[src/rtl/decode_sequencer.sv]
// decode_sequencer
//   Multi-cycle decode/writeback sequencer sitting in front of the 16x18-bit
//   register file. One instruction in flight at a time: accept, read operands,
//   run the external ALU (bounded wait), write back, retire.
//
// Ports
//   clk_i, rst_i                 clock (rising edge), async active-high reset
//   instr_valid_i/instr_i        upstream instruction handshake (with instr_ready_o)
//   read_enable*/read_register*  register-file read request, issued in DECODE
//   read_data*_i                 register-file read data, valid in READ
//   write_register/data, reg_write  one-cycle register-file write
//   alu_op/operand_a/operand_b/alu_start  ALU request, alu_result_i/alu_done_i reply
//   illegal_instr_o, alu_error_o  one-cycle event pulses
//   halted_o, retired_count_o     status
//
// state    | meaning
// ---------+---------------------------------------------------------------
// S_IDLE   | ready for an instruction; read request registered on accept
// S_DECODE | register file is performing the read
// S_READ   | read data valid; dispatch to ALU, writeback, retire or halt
// S_EXEC   | waiting for alu_done_i, down-counter bounds the wait
// S_WB     | result final; write strobe and retire registered on exit
// S_HALTED | HALT executed, only reset leaves
module decode_sequencer #(
   parameter int DATA_WIDTH  = 18,
   parameter int ADDR_WIDTH  = 4,
   parameter int ALU_TIMEOUT = 16
) (
   input  logic                  clk_i,
   input  logic                  rst_i,
   input  logic                  instr_valid_i,
   input  logic [DATA_WIDTH-1:0] instr_i,
   output logic                  instr_ready_o,
   output logic                  read_enable1_o,
   output logic                  read_enable2_o,
   output logic [ADDR_WIDTH-1:0] read_register1_o,
   output logic [ADDR_WIDTH-1:0] read_register2_o,
   input  logic [DATA_WIDTH-1:0] read_data1_i,
   input  logic [DATA_WIDTH-1:0] read_data2_i,
   output logic [ADDR_WIDTH-1:0] write_register_o,
   output logic [DATA_WIDTH-1:0] write_data_o,
   output logic                  reg_write_o,
   output logic [2:0]            alu_op_o,
   output logic [DATA_WIDTH-1:0] operand_a_o,
   output logic [DATA_WIDTH-1:0] operand_b_o,
   output logic                  alu_start_o,
   input  logic [DATA_WIDTH-1:0] alu_result_i,
   input  logic                  alu_done_i,
   output logic                  illegal_instr_o,
   output logic                  alu_error_o,
   output logic                  halted_o,
   output logic [15:0]           retired_count_o
);

   localparam int TMR_W = $clog2(ALU_TIMEOUT + 1);

   localparam logic [3:0] OP_NOP  = 4'b0000;
   localparam logic [3:0] OP_ADD  = 4'b0001;
   localparam logic [3:0] OP_SUB  = 4'b0010;
   localparam logic [3:0] OP_AND  = 4'b0011;
   localparam logic [3:0] OP_OR   = 4'b0100;
   localparam logic [3:0] OP_XOR  = 4'b0101;
   localparam logic [3:0] OP_ADDI = 4'b0110;
   localparam logic [3:0] OP_LDI  = 4'b0111;
   localparam logic [3:0] OP_MOV  = 4'b1000;
   localparam logic [3:0] OP_HALT = 4'b1111;

   typedef enum logic [2:0] {
      S_IDLE, S_DECODE, S_READ, S_EXEC, S_WB, S_HALTED
   } state_t;

   state_t                  state_q;
   logic [DATA_WIDTH-1:0]   instr_q;
   logic [DATA_WIDTH-1:0]   result_q;
   logic [TMR_W-1:0]        tmr_q;
   logic                    rd_en1_q, rd_en2_q, reg_write_q, alu_start_q;
   logic                    illegal_q, alu_error_q, halted_q;
   logic [ADDR_WIDTH-1:0]   rd_reg1_q, rd_reg2_q, wr_reg_q;
   logic [DATA_WIDTH-1:0]   wr_data_q, opa_q, opb_q;
   logic [2:0]              alu_op_q;
   logic [15:0]             retired_q;

   logic                    use_rd1_d, use_rd2_d;
   logic [15:0]             retired_d;
   logic [3:0]              opc;

   // Port usage is decoded from the incoming word so the read request is
   // already on the bus during the DECODE cycle.
   always_comb begin
      use_rd1_d = 1'b0;
      use_rd2_d = 1'b0;
      case (instr_i[17:14])
         OP_ADD, OP_SUB, OP_AND, OP_OR, OP_XOR: begin
            use_rd1_d = 1'b1;
            use_rd2_d = 1'b1;
         end
         OP_ADDI, OP_MOV: use_rd1_d = 1'b1;
         default: ;
      endcase
   end

   assign opc       = instr_q[17:14];
   assign retired_d = retired_q + 16'd1;

   always_ff @(posedge clk_i or posedge rst_i) begin
      if (rst_i) begin
         state_q     <= S_IDLE;
         instr_q     <= '0;
         result_q    <= '0;
         tmr_q       <= '0;
         rd_en1_q    <= 1'b0;
         rd_en2_q    <= 1'b0;
         rd_reg1_q   <= '0;
         rd_reg2_q   <= '0;
         wr_reg_q    <= '0;
         wr_data_q   <= '0;
         reg_write_q <= 1'b0;
         alu_op_q    <= '0;
         opa_q       <= '0;
         opb_q       <= '0;
         alu_start_q <= 1'b0;
         illegal_q   <= 1'b0;
         alu_error_q <= 1'b0;
         halted_q    <= 1'b0;
         retired_q   <= '0;
      end else begin
         rd_en1_q    <= 1'b0;
         rd_en2_q    <= 1'b0;
         reg_write_q <= 1'b0;
         alu_start_q <= 1'b0;
         illegal_q   <= 1'b0;
         alu_error_q <= 1'b0;
         case (state_q)
            S_IDLE: begin
               if (instr_valid_i) begin
                  instr_q   <= instr_i;
                  rd_en1_q  <= use_rd1_d;
                  rd_en2_q  <= use_rd2_d;
                  rd_reg1_q <= instr_i[9:6];
                  rd_reg2_q <= instr_i[5:2];
                  state_q   <= S_DECODE;
               end
            end
            S_DECODE: state_q <= S_READ;
            S_READ: begin
               case (opc)
                  OP_ADD, OP_SUB, OP_AND, OP_OR, OP_XOR, OP_ADDI: begin
                     opa_q       <= read_data1_i;
                     opb_q       <= (opc == OP_ADDI) ?
                                    {{(DATA_WIDTH-6){instr_q[5]}}, instr_q[5:0]} :
                                    read_data2_i;
                     alu_op_q    <= instr_q[16:14];
                     alu_start_q <= 1'b1;
                     tmr_q       <= TMR_W'(ALU_TIMEOUT - 1);
                     state_q     <= S_EXEC;
                  end
                  OP_LDI: begin
                     result_q <= {{(DATA_WIDTH-10){1'b0}}, instr_q[9:0]};
                     state_q  <= S_WB;
                  end
                  OP_MOV: begin
                     result_q <= read_data1_i;
                     state_q  <= S_WB;
                  end
                  OP_HALT: begin
                     halted_q  <= 1'b1;
                     retired_q <= retired_d;
                     state_q   <= S_HALTED;
                  end
                  default: begin
                     illegal_q <= (opc != OP_NOP);
                     retired_q <= retired_d;
                     state_q   <= S_IDLE;
                  end
               endcase
            end
            S_EXEC: begin
               // A done on the last allowed cycle still wins over the timeout.
               if (alu_done_i) begin
                  result_q <= alu_result_i;
                  state_q  <= S_WB;
               end else if (tmr_q == '0) begin
                  alu_error_q <= 1'b1;
                  state_q     <= S_IDLE;
               end else begin
                  tmr_q <= tmr_q - 1'b1;
               end
            end
            S_WB: begin
               reg_write_q <= 1'b1;
               wr_reg_q    <= instr_q[13:10];
               wr_data_q   <= result_q;
               retired_q   <= retired_d;
               state_q     <= S_IDLE;
            end
            S_HALTED: state_q <= S_HALTED;
            default:  state_q <= S_IDLE;
         endcase
      end
   end

   assign instr_ready_o    = (state_q == S_IDLE);
   assign read_enable1_o   = rd_en1_q;
   assign read_enable2_o   = rd_en2_q;
   assign read_register1_o = rd_reg1_q;
   assign read_register2_o = rd_reg2_q;
   assign write_register_o = wr_reg_q;
   assign write_data_o     = wr_data_q;
   assign reg_write_o      = reg_write_q;
   assign alu_op_o         = alu_op_q;
   assign operand_a_o      = opa_q;
   assign operand_b_o      = opb_q;
   assign alu_start_o      = alu_start_q;
   assign illegal_instr_o  = illegal_q;
   assign alu_error_o      = alu_error_q;
   assign halted_o         = halted_q;
   assign retired_count_o  = retired_q;

endmodule
[config.mk]
export PLATFORM = asap7
export DESIGN_NAME = decode_sequencer
export DESIGN_NICKNAME = d
export VERILOG_FILES = /design/src/rtl/decode_sequencer.sv
export SDC_FILE = /design/constraint.sdc
export NUM_CORES = 1
export LEC_CHECK = 0
export BUFFER_PORTS_ARGS = -buffer_cell BUFx2_ASAP7_75t_R
export CAP_MARGIN = 25
export CORE_MARGIN = 2.5
export CORE_UTILIZATION = 45
export CORNER = WC
export DETAILED_ROUTE_END_ITERATION = 10
export PLACE_DENSITY = 0.8
export REMOVE_ABC_BUFFERS = 1
export SLEW_MARGIN = 5
export SYNTH_ARGS = -nofsm -noshare
export SYNTH_HDL_FRONTEND = slang
export SYNTH_SLANG_ARGS = --single-unit
export TNS_END_PERCENT = 20
[constraint.sdc]
# times in ps, capacitances in fF
create_clock -name clk_i -period 784 [get_ports clk_i]
set_clock_uncertainty 5 [all_clocks]
set_input_delay 39.2 -clock clk_i [delete_from_list [all_inputs] [get_ports clk_i]]
set_output_delay 39.2 -clock clk_i [all_outputs]
set_load 0.5 [all_outputs]
==> out/qor.txt, run 1 <==
=================================================================================================================
Transition time at the pin with the least slew margin ..............................................       274 ps
Cell area after synthesis ..........................................................................     91.8 um2
Combinational family with the most area after synthesis ............................................ compound AO/OA/AOI/OAI gates
Overall via count from detail_route ................................................................         7524
Via count of the first global-routing pass .........................................................         6902
RSZ-0062 raised after global routing ...............................................................           no
Switching portion of total power ...................................................................        32.4%
Number of design rule violations left after detail routing .........................................            0
Slew Viols, Final ..................................................................................            0
Half-perimeter wire length after placement .........................................................      1710 um
Maximum count of clock buffers along a single path .................................................            2
Commonest register cell after synthesis ............................................................ DFFASRHQNx1_ASAP7_75t_R
# IOs ..............................................................................................          169
Arithmetic-cell share of the synthesized area counting full adders, half adders and majority gates .           0%
Final worst hold slack .............................................................................      5.23 ps
Run status ......................................................................................... finished clean
Overall power ......................................................................................     0.775 mW
Peak supply drop ...................................................................................      2.08 mV
Share of the yosys chip area belonging to registers ................................................        52.9%
DP Area ............................................................................................      110 um2
Proportion of layout cells with a drive suffix above 1 .............................................        47.4%
TritonCTS clock tree ...............................................................................         done
Startpoint Class ...................................................................................         flop
Cell Int Power .....................................................................................     0.522 mW
M4 Routed Length ...................................................................................       339 um
Hold violation total from the final report .........................................................            0
Number of flip-flops and latches in the synthesized netlist ........................................          128
Worst-path maximum fanout ..........................................................................           42
Number of stages on the worst hold path ............................................................            4
Post-CTS setup repair buffer count .................................................................            0
Final critical-path setup slack ....................................................................      92.8 ps
Setup Total Neg Slack ..............................................................................         0 ps
Net Sw Power .......................................................................................     0.251 mW
Wire length of the first global-routing pass .......................................................      3620 um
Avg Cell Area, Syn .................................................................................    0.147 um2
Shortest clock period the worst path allows after layout ...........................................       691 ps
Part of the cycle the worst path needs .............................................................        88.2%
Die outline width ..................................................................................      19.3 um
Final wirelength ...................................................................................      2440 um
GRT Total Usage ....................................................................................        7.68%
Gp weighted congestion .............................................................................        0.566
Max-Slew Margin vs Limit ...........................................................................        14.5%
Netlist cell types .................................................................................           28
Clk pin slew, worst setup/hold paths ...............................................................        21 ps
Number of search-and-repair iterations in the first detailed-routing pass ..........................            4
Area growth syn-to-layout ..........................................................................        38.4%
Vertical extent of the die .........................................................................      19.3 um
Skew-Pair Late Insertion Delay .....................................................................       123 ps
Buffer type at the clock tree root ................................................................. BUFx4_ASAP7_75t_R
Number of antenna diodes ...........................................................................            0
Path category of the worst min-delay check .........................................................    in -> reg
Num CTS Buffers ....................................................................................           17
Cells on worst reg2reg path ........................................................................            6
Comb power frac ....................................................................................        42.5%
Clock network fraction of design power .............................................................        20.0%
Core area ..........................................................................................      199 um2
Complex-gate fraction of the synthesized area ......................................................        21.5%
Leak pwr ...........................................................................................      1250 nW
Highest attainable clock frequency .................................................................     1450 MHz
Ys Warns ...........................................................................................            1
Per-cell via count in the routed design ............................................................         6.36
Placed instance count ..............................................................................          985
First-iteration detailed-routing DRC count .........................................................          146
Antenna Violating Nets Remaining ...................................................................            0
Post-route design area .............................................................................      127 um2
CP Data Required Time ..............................................................................       864 ps
Total congestion overflow ..........................................................................            0
Setup violators final ..............................................................................            0
Areal power density over the cells .................................................................  6100 mW/mm2
Arrival time at the worst endpoint .................................................................       771 ps
Synthesized instance count .........................................................................          625
Worst slack at placement ...........................................................................       103 ps
Final nets .........................................................................................         1144
Final Util .........................................................................................        63.7%
Cell type with the largest total area after synthesis .............................................. DFFASRHQNx1_ASAP7_75t_R
Max-cap violations .................................................................................            0
Power share of the sequential group ................................................................        37.5%
Starting Density ...................................................................................        46.0%
Yosys top cell area share ..........................................................................        52.9%
Xor/xnor share of the synthesized area .............................................................        2.49%
CTS H-tree lvls ....................................................................................            4
Total number of clock tree sinks ...................................................................          128
Crit Path Class ....................................................................................   reg -> reg
Area fraction in and, or, nand and nor cells after synthesis .......................................        13.6%
Cell types occupying the most area after synthesis ................................................. DFFASRHQNx1_ASAP7_75t_R (53%), OA21x2_ASAP7_75t_R (8.9%), INVx1_ASAP7_75t_R (5.8%)
WL/cell ............................................................................................      2.07 um
Die Area ...........................................................................................      372 um2
I/O Buffers ........................................................................................          168
M3 Wirelength ......................................................................................      1210 um
WL M2 ..............................................................................................       752 um
Row cnt ............................................................................................           52
FFs w/ async S/R, synth ............................................................................         100%
Non-filler cells, final ............................................................................         1183
Kind of end point of the critical path .............................................................         flop
Largest net degree at the start of global routing ..................................................           73
=================================================================================================================
[metal layers]
metal | part of all wire, % | GRT usage (%) | vias up
M7 | 0 | 0 | -
M6 | 0 | 0 | 0
M5 | 5.9 | 2.94 | 0
M4 | 14 | 3.66 | 120
M3 | 49 | 15.8 | 568
M2 | 31 | 15.2 | 4045
M1 | - | - | 2791
[cell type report]
| type | instances | area [um2] |
|---|---|---|
| Clock buffer | 27 | 4.77 |
| Tap cell | 104 | 3.03 |
| Multi-Input combinational cell | 329 | 34.5 |
| Sequential cell | 128 | 48.5 |
| Clock inverter | 3 | 0.248 |
| Tie cell | 128 | 5.60 |
| Inverter | 122 | 5.41 |
| Timing Repair Buffer | 342 | 25.0 |
| Fill cell | 951 | 72.4 |
[cell usage in the layout (no fill, tap or decap), types with 25 or more instances in the layout]
master,netlist,layout
AO21x1_ASAP7_75t_R,26,25
AOI21x1_ASAP7_75t_R,29,29
BUFx2_ASAP7_75t_R,40,345
DFFASRHQNx1_ASAP7_75t_R,128,128
INVx1_ASAP7_75t_R,121,119
NAND2x1_ASAP7_75t_R,51,51
OA211x2_ASAP7_75t_R,30,30
OA21x2_ASAP7_75t_R,80,80
OR3x1_ASAP7_75t_R,44,44
TIEHIx1_ASAP7_75t_R,1,128
[critical path: stages, from the launching register on]
cell and delay [ps]:
DFFASRHQNx1_ASAP7_75t_R 123, NAND3x1_ASAP7_75t_R 81, NAND3x1_ASAP7_75t_R 58, OR2x2_ASAP7_75t_R 99, INVx2_ASAP7_75t_R 135, OA211x2_ASAP7_75t_R 115, AOI21x1_ASAP7_75t_R 21
[sequential cells by signal (all words and copies together), names as in the netlist, 3 cells and up]
signal / count
instr_q: 18
operand_a_o: 18
operand_b_o: 18
result_q: 18
write_data_o: 18
retired_count_o: 16
tmr_q: 5
write_register_o: 4
alu_op_o: 3
state_q: 3
[logic make-up after synthesis]
logic type | Yosys count
xor+xnor | 14
compound gates | 179
other cells | 1
flops | 128
simple gates | 136
buf+inv | 167
[synth_stat cells (6+ instances only)]
master                   number
DFFASRHQNx1_ASAP7_75t_R     128
INVx1_ASAP7_75t_R           121
OA21x2_ASAP7_75t_R           80
NAND2x1_ASAP7_75t_R          51
OR3x1_ASAP7_75t_R            44
BUFx2_ASAP7_75t_R            40
OA211x2_ASAP7_75t_R          30
AOI21x1_ASAP7_75t_R          29
AO21x1_ASAP7_75t_R           26
XNOR2x2_ASAP7_75t_R          11
AND3x1_ASAP7_75t_R            8
AOI221x1_ASAP7_75t_R          8
OR4x1_ASAP7_75t_R             7
OR4x2_ASAP7_75t_R             6
[power by group through the flow]
stage | Sequential, mW | Combinational [mW] | Clock, mW
after detailed placement | 0.293 | 0.299 | 0
final | 0.291 | 0.329 | 0.155
after global routing | 0.295 | 0.349 | 0.161
after CTS | 0.290 | 0.329 | 0.156
after floorplan | 0.289 | 0.210 | 0
after global placement | 0.292 | 0.295 | 0
[path summary, 6_finish.rpt]
kind | from | end | slack, ps
min in group asynchronous | rst_i | retired_count_o[12]$_DFFE_PP0P_ | 5
worst min register to register | tmr_q[4]$_DFFE_PP0P_ | tmr_q[4]$_DFFE_PP0P_ | 74
worst max-delay path | instr_q[15]$_DFFE_PP0P_ | operand_b_o[0]$_DFFE_PP0P_ | 93
max in group asynchronous | rst_i | write_register_o[3]$_DFFE_PP0P_ | 541
worst max register to register | instr_q[15]$_DFFE_PP0P_ | operand_b_o[0]$_DFFE_PP0P_ | 93
worst min-delay path | read_data1_i[11] | operand_a_o[11]$_DFFE_PP0P_ | 5
[timing repair]
action | CTS | global route
hold buffers | 157 | 11
hold endpoints to repair | 133 | 11
resized for setup | 0 | 0
(Power assumes the default switching activity.)
==> run 2: changes to the inputs <==
==> constraint.sdc (replaced) <==
# times in ps, capacitances in fF
create_clock -name clk_i -period 784 [get_ports clk_i]
set_clock_uncertainty 5 [all_clocks]
set_input_delay 78.4 -clock clk_i [delete_from_list [all_inputs] [get_ports clk_i]]
set_output_delay 78.4 -clock clk_i [all_outputs]
set_load 0.5 [all_outputs]
==> run 2 against run 1 <==
  * Clock power barely moved
  * First-iteration DRC count rose by 32%
  * Register-to-register slack about the same
  * Sequential power about the same
  * Total power shrank 3.8%
  * Final cell count shrank 10%
==> out/qor.txt, run 2 (synthesis results as in run 1) <==
========================================================================================
GRT Total Usage ...........................................................        7.26%
Max-Slew Margin vs Limit ..................................................        15.6%
Num CTS Buffers ...........................................................           17
Startpoint Class ..........................................................         flop
# IOs .....................................................................          169
Total congestion overflow .................................................            0
Delay of the slowest cell on the worst path ...............................       133 ps
Cell type with the highest occurrence count on the critical path .......... NAND3x1_ASAP7_75t_R
Via count of the first global-routing pass ................................         6069
Total number of clock tree sinks ..........................................          128
Areal power density over the cells ........................................  6300 mW/mm2
Gp weighted congestion ....................................................        0.572
Commonest cells after routing, fill and taps aside ........................ BUFx2_ASAP7_75t_R (215), DFFASRHQNx1_ASAP7_75t_R (128), TIEHIx1_ASAP7_75t_R (128), INVx1_ASAP7_75t_R (119), OA21x2_ASAP7_75t_R (80)
Number of antenna diodes ..................................................            0
Setup violators final .....................................................            0
Worst slack at placement ..................................................      95.4 ps
Arrival time at the worst endpoint ........................................       772 ps
Number of gates resized after CTS .........................................            0
Part of the cycle the worst path needs ....................................        88.3%
Half-perimeter wire length after placement ................................      1690 um
Most frequent standard cell in the layout excluding fill and tap cells .... BUFx2_ASAP7_75t_R
Fill count ................................................................         1054
Setup Total Neg Slack .....................................................         0 ps
Switching portion of total power ..........................................        33.8%
Power share of the sequential group .......................................        38.9%
Worst-path maximum fanout .................................................           42
Largest net degree at the start of global routing .........................           72
Placed instance count .....................................................          987
Crit Path Class ...........................................................   reg -> reg
TritonCTS clock tree ......................................................         done
Run status ................................................................ finished clean
Sequential cell area ......................................................     48.5 um2
Highest attainable clock frequency ........................................     1440 MHz
Antenna Violating Nets Remaining ..........................................            0
Die Area ..................................................................      372 um2
Non-filler cells, final ...................................................         1059
Last element of the critical path ......................................... operand_b_o[8]$_DFFE_PP0P_
Path category of the worst min-delay check ................................    in -> reg
Per-cell via count in the routed design ...................................         6.40
I/O Buffers ...............................................................          168
Terminus of the critical flop-to-flop path ................................ operand_b_o[8]$_DFFE_PP0P_
Buffer type at the clock tree root ........................................ BUFx4_ASAP7_75t_R
Final worst hold slack ....................................................      6.40 ps
Shortest clock period the worst path allows after layout ..................       692 ps
RSZ-0062 raised after global routing ......................................           no
Clock network fraction of design power ....................................        20.5%
Starting Density ..........................................................        46.0%
Final nets ................................................................         1018
Maximum count of clock buffers along a single path ........................            2
WL/cell ...................................................................      2.12 um
Worst-path cell chain ..................................................... NAND3x1 > NAND3x1 > OR2x2 > INVx2 > OA211x2 > AOI21x1
Area growth syn-to-layout .................................................        28.8%
Die outline width .........................................................      19.3 um
Wire length of the first global-routing pass ..............................      3360 um
Final critical-path setup slack ...........................................      91.8 ps
Kind of end point of the critical path ....................................         flop
First-iteration detailed-routing DRC count ................................          193
Proportion of layout cells with a drive suffix above 1 ....................        40.5%
Cell Int Power ............................................................     0.492 mW
Peak supply drop ..........................................................      1.97 mV
Vertical extent of the die ................................................      19.3 um
Net Sw Power ..............................................................     0.252 mW
Comb power frac ...........................................................        40.6%
Worst R2R Setup Slack .....................................................        92 ps
Number of design rule violations left after detail routing ................            0
Final wirelength ..........................................................      2250 um
Skew-Pair Late Insertion Delay ............................................       122 ps
Transition time at the pin with the least slew margin .....................       270 ps
Launching element of the worst setup path ................................. instr_q[15]$_DFFE_PP0P_
CTS H-tree lvls ...........................................................            4
Slew Viols, Final .........................................................            0
CP Data Required Time .....................................................       864 ps
Source of the worst register-to-register timing path ...................... instr_q[15]$_DFFE_PP0P_
Hold violation total from the final report ................................            0
Crit-path slowest cell .................................................... INVx2_ASAP7_75t_R
Final Util ................................................................        59.3%
Number of search-and-repair iterations in the first detailed-routing pass .            4
Row cnt ...................................................................           52
Multi-input gate area .....................................................     34.5 um2
Overall via count from detail_route .......................................         6778
Max-cap violations ........................................................            0
Clk pin slew, worst setup/hold paths ......................................        23 ps
Leak pwr ..................................................................      1130 nW
Core area .................................................................      199 um2
Cells on worst reg2reg path ...............................................            6
========================================================================================
[run 2: cell types whose count changed in the layout (fill, tap and decap cells not counted)]
cell	previous run	this run
INVx5_ASAP7_75t_R	0	4
BUFx2_ASAP7_75t_R	345	215
INVx6_ASAP7_75t_R	0	1
CKINVDCx5p33_ASAP7_75t_R	0	2
BUFx10_ASAP7_75t_R	18	17
INVx3_ASAP7_75t_R	1	2
BUFx8_ASAP7_75t_R	4	1
INVx4_ASAP7_75t_R	3	5
[run 2: worst min-delay path by stage]
| stage | start | endpoint | cells past startpoint |
|---|---|---|---|
| floorplan | tmr_q[4]$_DFFE_PP0P_ | tmr_q[4]$_DFFE_PP0P_ | 1 |
| global placement | tmr_q[4]$_DFFE_PP0P_ | tmr_q[4]$_DFFE_PP0P_ | 1 |
| detailed placement | tmr_q[4]$_DFFE_PP0P_ | tmr_q[4]$_DFFE_PP0P_ | 1 |
| CTS | alu_result_i[11] | result_q[11]$_DFFE_PP0P_ | 4 |
| global route | read_data2_i[16] | operand_b_o[16]$_DFFE_PP0P_ | 4 |
| finish | alu_result_i[17] | result_q[17]$_DFFE_PP0P_ | 4 |
[run 2: critical path: cells and delay by family (launching register included)]
| kind | cells | cell delay (ps) |
|---|---|---|
| simple gates | 3 | 245 |
| compound gates | 2 | 134 |
| buf+inv | 1 | 133 |
| flops | 1 | 125 |
[run 2: layout make-up]
type | instances | area share [%]
Sequential cell | 128 | 41.0
Multi-Input combinational cell | 329 | 29.2
Inverter | 122 | 4.58
Clock inverter | 13 | 1.41
Tie cell | 128 | 4.74
Tap cell | 104 | 2.57
Timing Repair Buffer | 216 | 13.4
Clock buffer | 19 | 3.17
[run 2: repair_timing]
action / CTS / global route
setup buffers: 0 / 0
hold buffers: 37 / 3
endpoints found under the setup margin: 0 / 0
hold endpoints to repair: 35 / 3
[run 2: power groups by stage]
stage	Clock [mW]	Sequential, mW	Combinational (mW)
floorplan	0	0.289	0.210
global placement	0	0.292	0.297
detailed placement	0	0.293	0.300
CTS	0.155	0.290	0.306
global route	0.160	0.294	0.322
finish	0.153	0.290	0.302
[run 2: stage by stage]
step / instance area [um2] / power [mW]
2_1_floorplan: 93.9 / 0.498
4_1_cts: 118 / 0.751
3_3_place_gp: 110 / 0.589
6_report: 118 / 0.745
3_5_place_dp: 110 / 0.593
5_1_grt: 118 / 0.776
[run 2: routing by layer]
metal  GRT usage, %  wire length [um]
M3             14.3              1060
M4             3.72               279
M6                0                 0
M2             14.8               762
M5             2.78               142
M7                0                 0
==> run 3: changes to the inputs <==
--- a/config.mk
+++ b/config.mk
@@ -11,6 +11,7 @@
 export CORE_UTILIZATION = 45
 export CORNER = WC
 export DETAILED_ROUTE_END_ITERATION = 10
+export MAX_ROUTING_LAYER = M5
 export PLACE_DENSITY = 0.8
 export REMOVE_ABC_BUFFERS = 1
 export SLEW_MARGIN = 5
==> run 3 against run 2 <==
  * Count of clock-buffer cells in the layout rose by 3
  * Largest power group unchanged
  * Combinational power barely moved
  * Total power rose by 0.60%
  * Via count fell by 0.13%
  * Hold slack improved by 1.1 ps
  * Critical path depth did not move
  * Sequential share of layout area rose by 0.15 points
==> out/qor.txt, run 3 (synthesis results as in run 1) <==
========================================================================================
Half-perimeter wire length after placement ................................      1720 um
Skew-Pair Late Insertion Delay ............................................       122 ps
Die outline width .........................................................      19.3 um
GRT Total Usage ...........................................................        9.49%
Worst-path maximum fanout .................................................           42
Fill count ................................................................         1016
Largest net degree at the start of global routing .........................           73
Commonest cells after routing, fill and taps aside ........................ BUFx2_ASAP7_75t_R (212), DFFASRHQNx1_ASAP7_75t_R (128), TIEHIx1_ASAP7_75t_R (128), INVx1_ASAP7_75t_R (119), OA21x2_ASAP7_75t_R (80)
Vertical extent of the die ................................................      19.3 um
Area growth syn-to-layout .................................................        28.4%
M3 Wirelength .............................................................      1060 um
Non-filler cells, final ...................................................         1056
Number of design rule violations left after detail routing ................            0
TritonCTS clock tree ......................................................         done
Max-cap violations ........................................................            0
Overall via count from detail_route .......................................         6769
CTS H-tree lvls ...........................................................            4
Leak pwr ..................................................................      1130 nW
Startpoint Class ..........................................................         flop
Part of the cycle the worst path needs ....................................        88.4%
Total number of clock tree sinks ..........................................          128
Final nets ................................................................         1015
Gp weighted congestion ....................................................        0.634
Most frequent standard cell in the layout excluding fill and tap cells .... BUFx2_ASAP7_75t_R
Num CTS Buffers ...........................................................           17
Highest attainable clock frequency ........................................     1440 MHz
Hold bufs inserted after CTS ..............................................           37
Peak supply drop ..........................................................      2.03 mV
Crit Path Class ...........................................................   reg -> reg
Proportion of layout cells with a drive suffix above 1 ....................        40.3%
M4 Routed Length ..........................................................       298 um
Shortest clock period the worst path allows after layout ..................       693 ps
Max-Slew Margin vs Limit ..................................................        13.0%
Placed instance count .....................................................          987
Per-cell via count in the routed design ...................................         6.41
Number of search-and-repair iterations in the first detailed-routing pass .            4
Row cnt ...................................................................           52
Starting Density ..........................................................        46.0%
RSZ-0062 raised after global routing ......................................           no
Maximum count of clock buffers along a single path ........................            2
Kind of end point of the critical path ....................................         flop
Slew Viols, Final .........................................................            0
Number of antenna diodes ..................................................            0
Die Area ..................................................................      372 um2
WL/cell ...................................................................      2.14 um
Number of gates resized after CTS .........................................            0
CP Data Required Time .....................................................       863 ps
Arrival time at the worst endpoint ........................................       772 ps
Setup Total Neg Slack .....................................................         0 ps
Hold violation total from the final report ................................            0
Transition time at the pin with the least slew margin .....................       278 ps
I/O Buffers ...............................................................          168
Core area .................................................................      199 um2
Areal power density over the cells ........................................  6360 mW/mm2
WL M2 .....................................................................       742 um
Via count of the first global-routing pass ................................         6236
Final wirelength ..........................................................      2260 um
Wire length of the first global-routing pass ..............................      3390 um
Total congestion overflow .................................................            0
Buffer type at the clock tree root ........................................ BUFx4_ASAP7_75t_R
# IOs .....................................................................          169
First-iteration detailed-routing DRC count ................................          179
Setup violators final .....................................................            0
Run status ................................................................ finished clean
Antenna Violating Nets Remaining ..........................................            0
Path category of the worst min-delay check ................................    in -> reg
Clk pin slew, worst setup/hold paths ......................................        22 ps
Post-CTS setup repair buffer count ........................................            0
========================================================================================
==> run 3: cell types whose count changed in the layout (fill, tap and decap cells not counted) <==
cell,before,now
BUFx8_ASAP7_75t_R,1,3
CKINVDCx5p33_ASAP7_75t_R,2,0
INVx3_ASAP7_75t_R,2,3
BUFx2_ASAP7_75t_R,215,212
BUFx10_ASAP7_75t_R,17,18
INVx6_ASAP7_75t_R,1,2
INVx5_ASAP7_75t_R,4,1
==> run 3: final timing paths <==
| check | from | endpoint | slack, ps | depth (start not counted) |
|---|---|---|---|---|
| setup / recovery | instr_q[15]$_DFFE_PP0P_ | operand_b_o[13]$_DFFE_PP0P_ | 91 | 6 |
| hold / removal | read_data1_i[11] | result_q[11]$_DFFE_PP0P_ | 7 | 4 |
| setup reg to reg | instr_q[15]$_DFFE_PP0P_ | operand_b_o[13]$_DFFE_PP0P_ | 91 | 6 |
| hold reg to reg | tmr_q[4]$_DFFE_PP0P_ | tmr_q[4]$_DFFE_PP0P_ | 74 | 1 |
| max in group asynchronous | rst_i | instr_q[13]$_DFFE_PP0P_ | 524 | 4 |
| min in group asynchronous | rst_i | retired_count_o[11]$_DFFE_PP0P_ | 24 | 3 |
==> run 3: routing by layer <==
metal / vias to the layer above / global-route usage [%] / share of wire (%)
M2: 3660 / 14.8 / 33
M3: 457 / 14.4 / 47
M6: 0 / - / 0
M7: - / - / 0
M1: 2535 / - / -
M4: 117 / 3.37 / 13
M5: 0 / 3.21 / 6.8
==> run 3: cell type report <==
type / instances / area (um2) / share of cell area (%)
tie cells: 128 / 5.60 / 4.75
repair buffers: 213 / 15.6 / 13.2
well taps: 104 / 3.03 / 2.57
clock buffers: 22 / 4.30 / 3.65
flip-flops and latches: 128 / 48.5 / 41.2
inverters: 122 / 5.41 / 4.59
clock inverters: 10 / 0.904 / 0.767
multi-input cells: 329 / 34.5 / 29.3
==> run 3: report_power, final <==
part	switching [mW]	internal (mW)	leakage, nW
registers	0.0442	0.246	325
logic	0.140	0.161	700
clock network	0.0633	0.0937	103
total	0.248	0.501	1130
==> run 3: worst max-delay path, cell delays in order (launching register included) <==
cell and delay (ps):
DFFASRHQNx1_ASAP7_75t_R 126, NAND3x1_ASAP7_75t_R 84, NAND3x1_ASAP7_75t_R 59, OR2x2_ASAP7_75t_R 103, INVx2_ASAP7_75t_R 132, OA211x2_ASAP7_75t_R 113, AOI21x1_ASAP7_75t_R 21
==> run 3: metrics by stage <==
step / hold WS, ps / setup slack (ps) / total power, mW / cell area (um2) / utilization (%)
final: 7.50 / 91.0 / 0.749 / 118 / 59.1
after global routing: 0.664 / 66.1 / 0.780 / 118 / 59.1
after detailed placement: 74.6 / 95.3 / 0.593 / 110 / 55.1
after global placement: 73.4 / 113 / 0.589 / 110 / 55.1
after floorplan: 70.7 / 92.7 / 0.498 / 93.9 / -
after CTS: 3.63 / 91.5 / 0.755 / 118 / 59.1
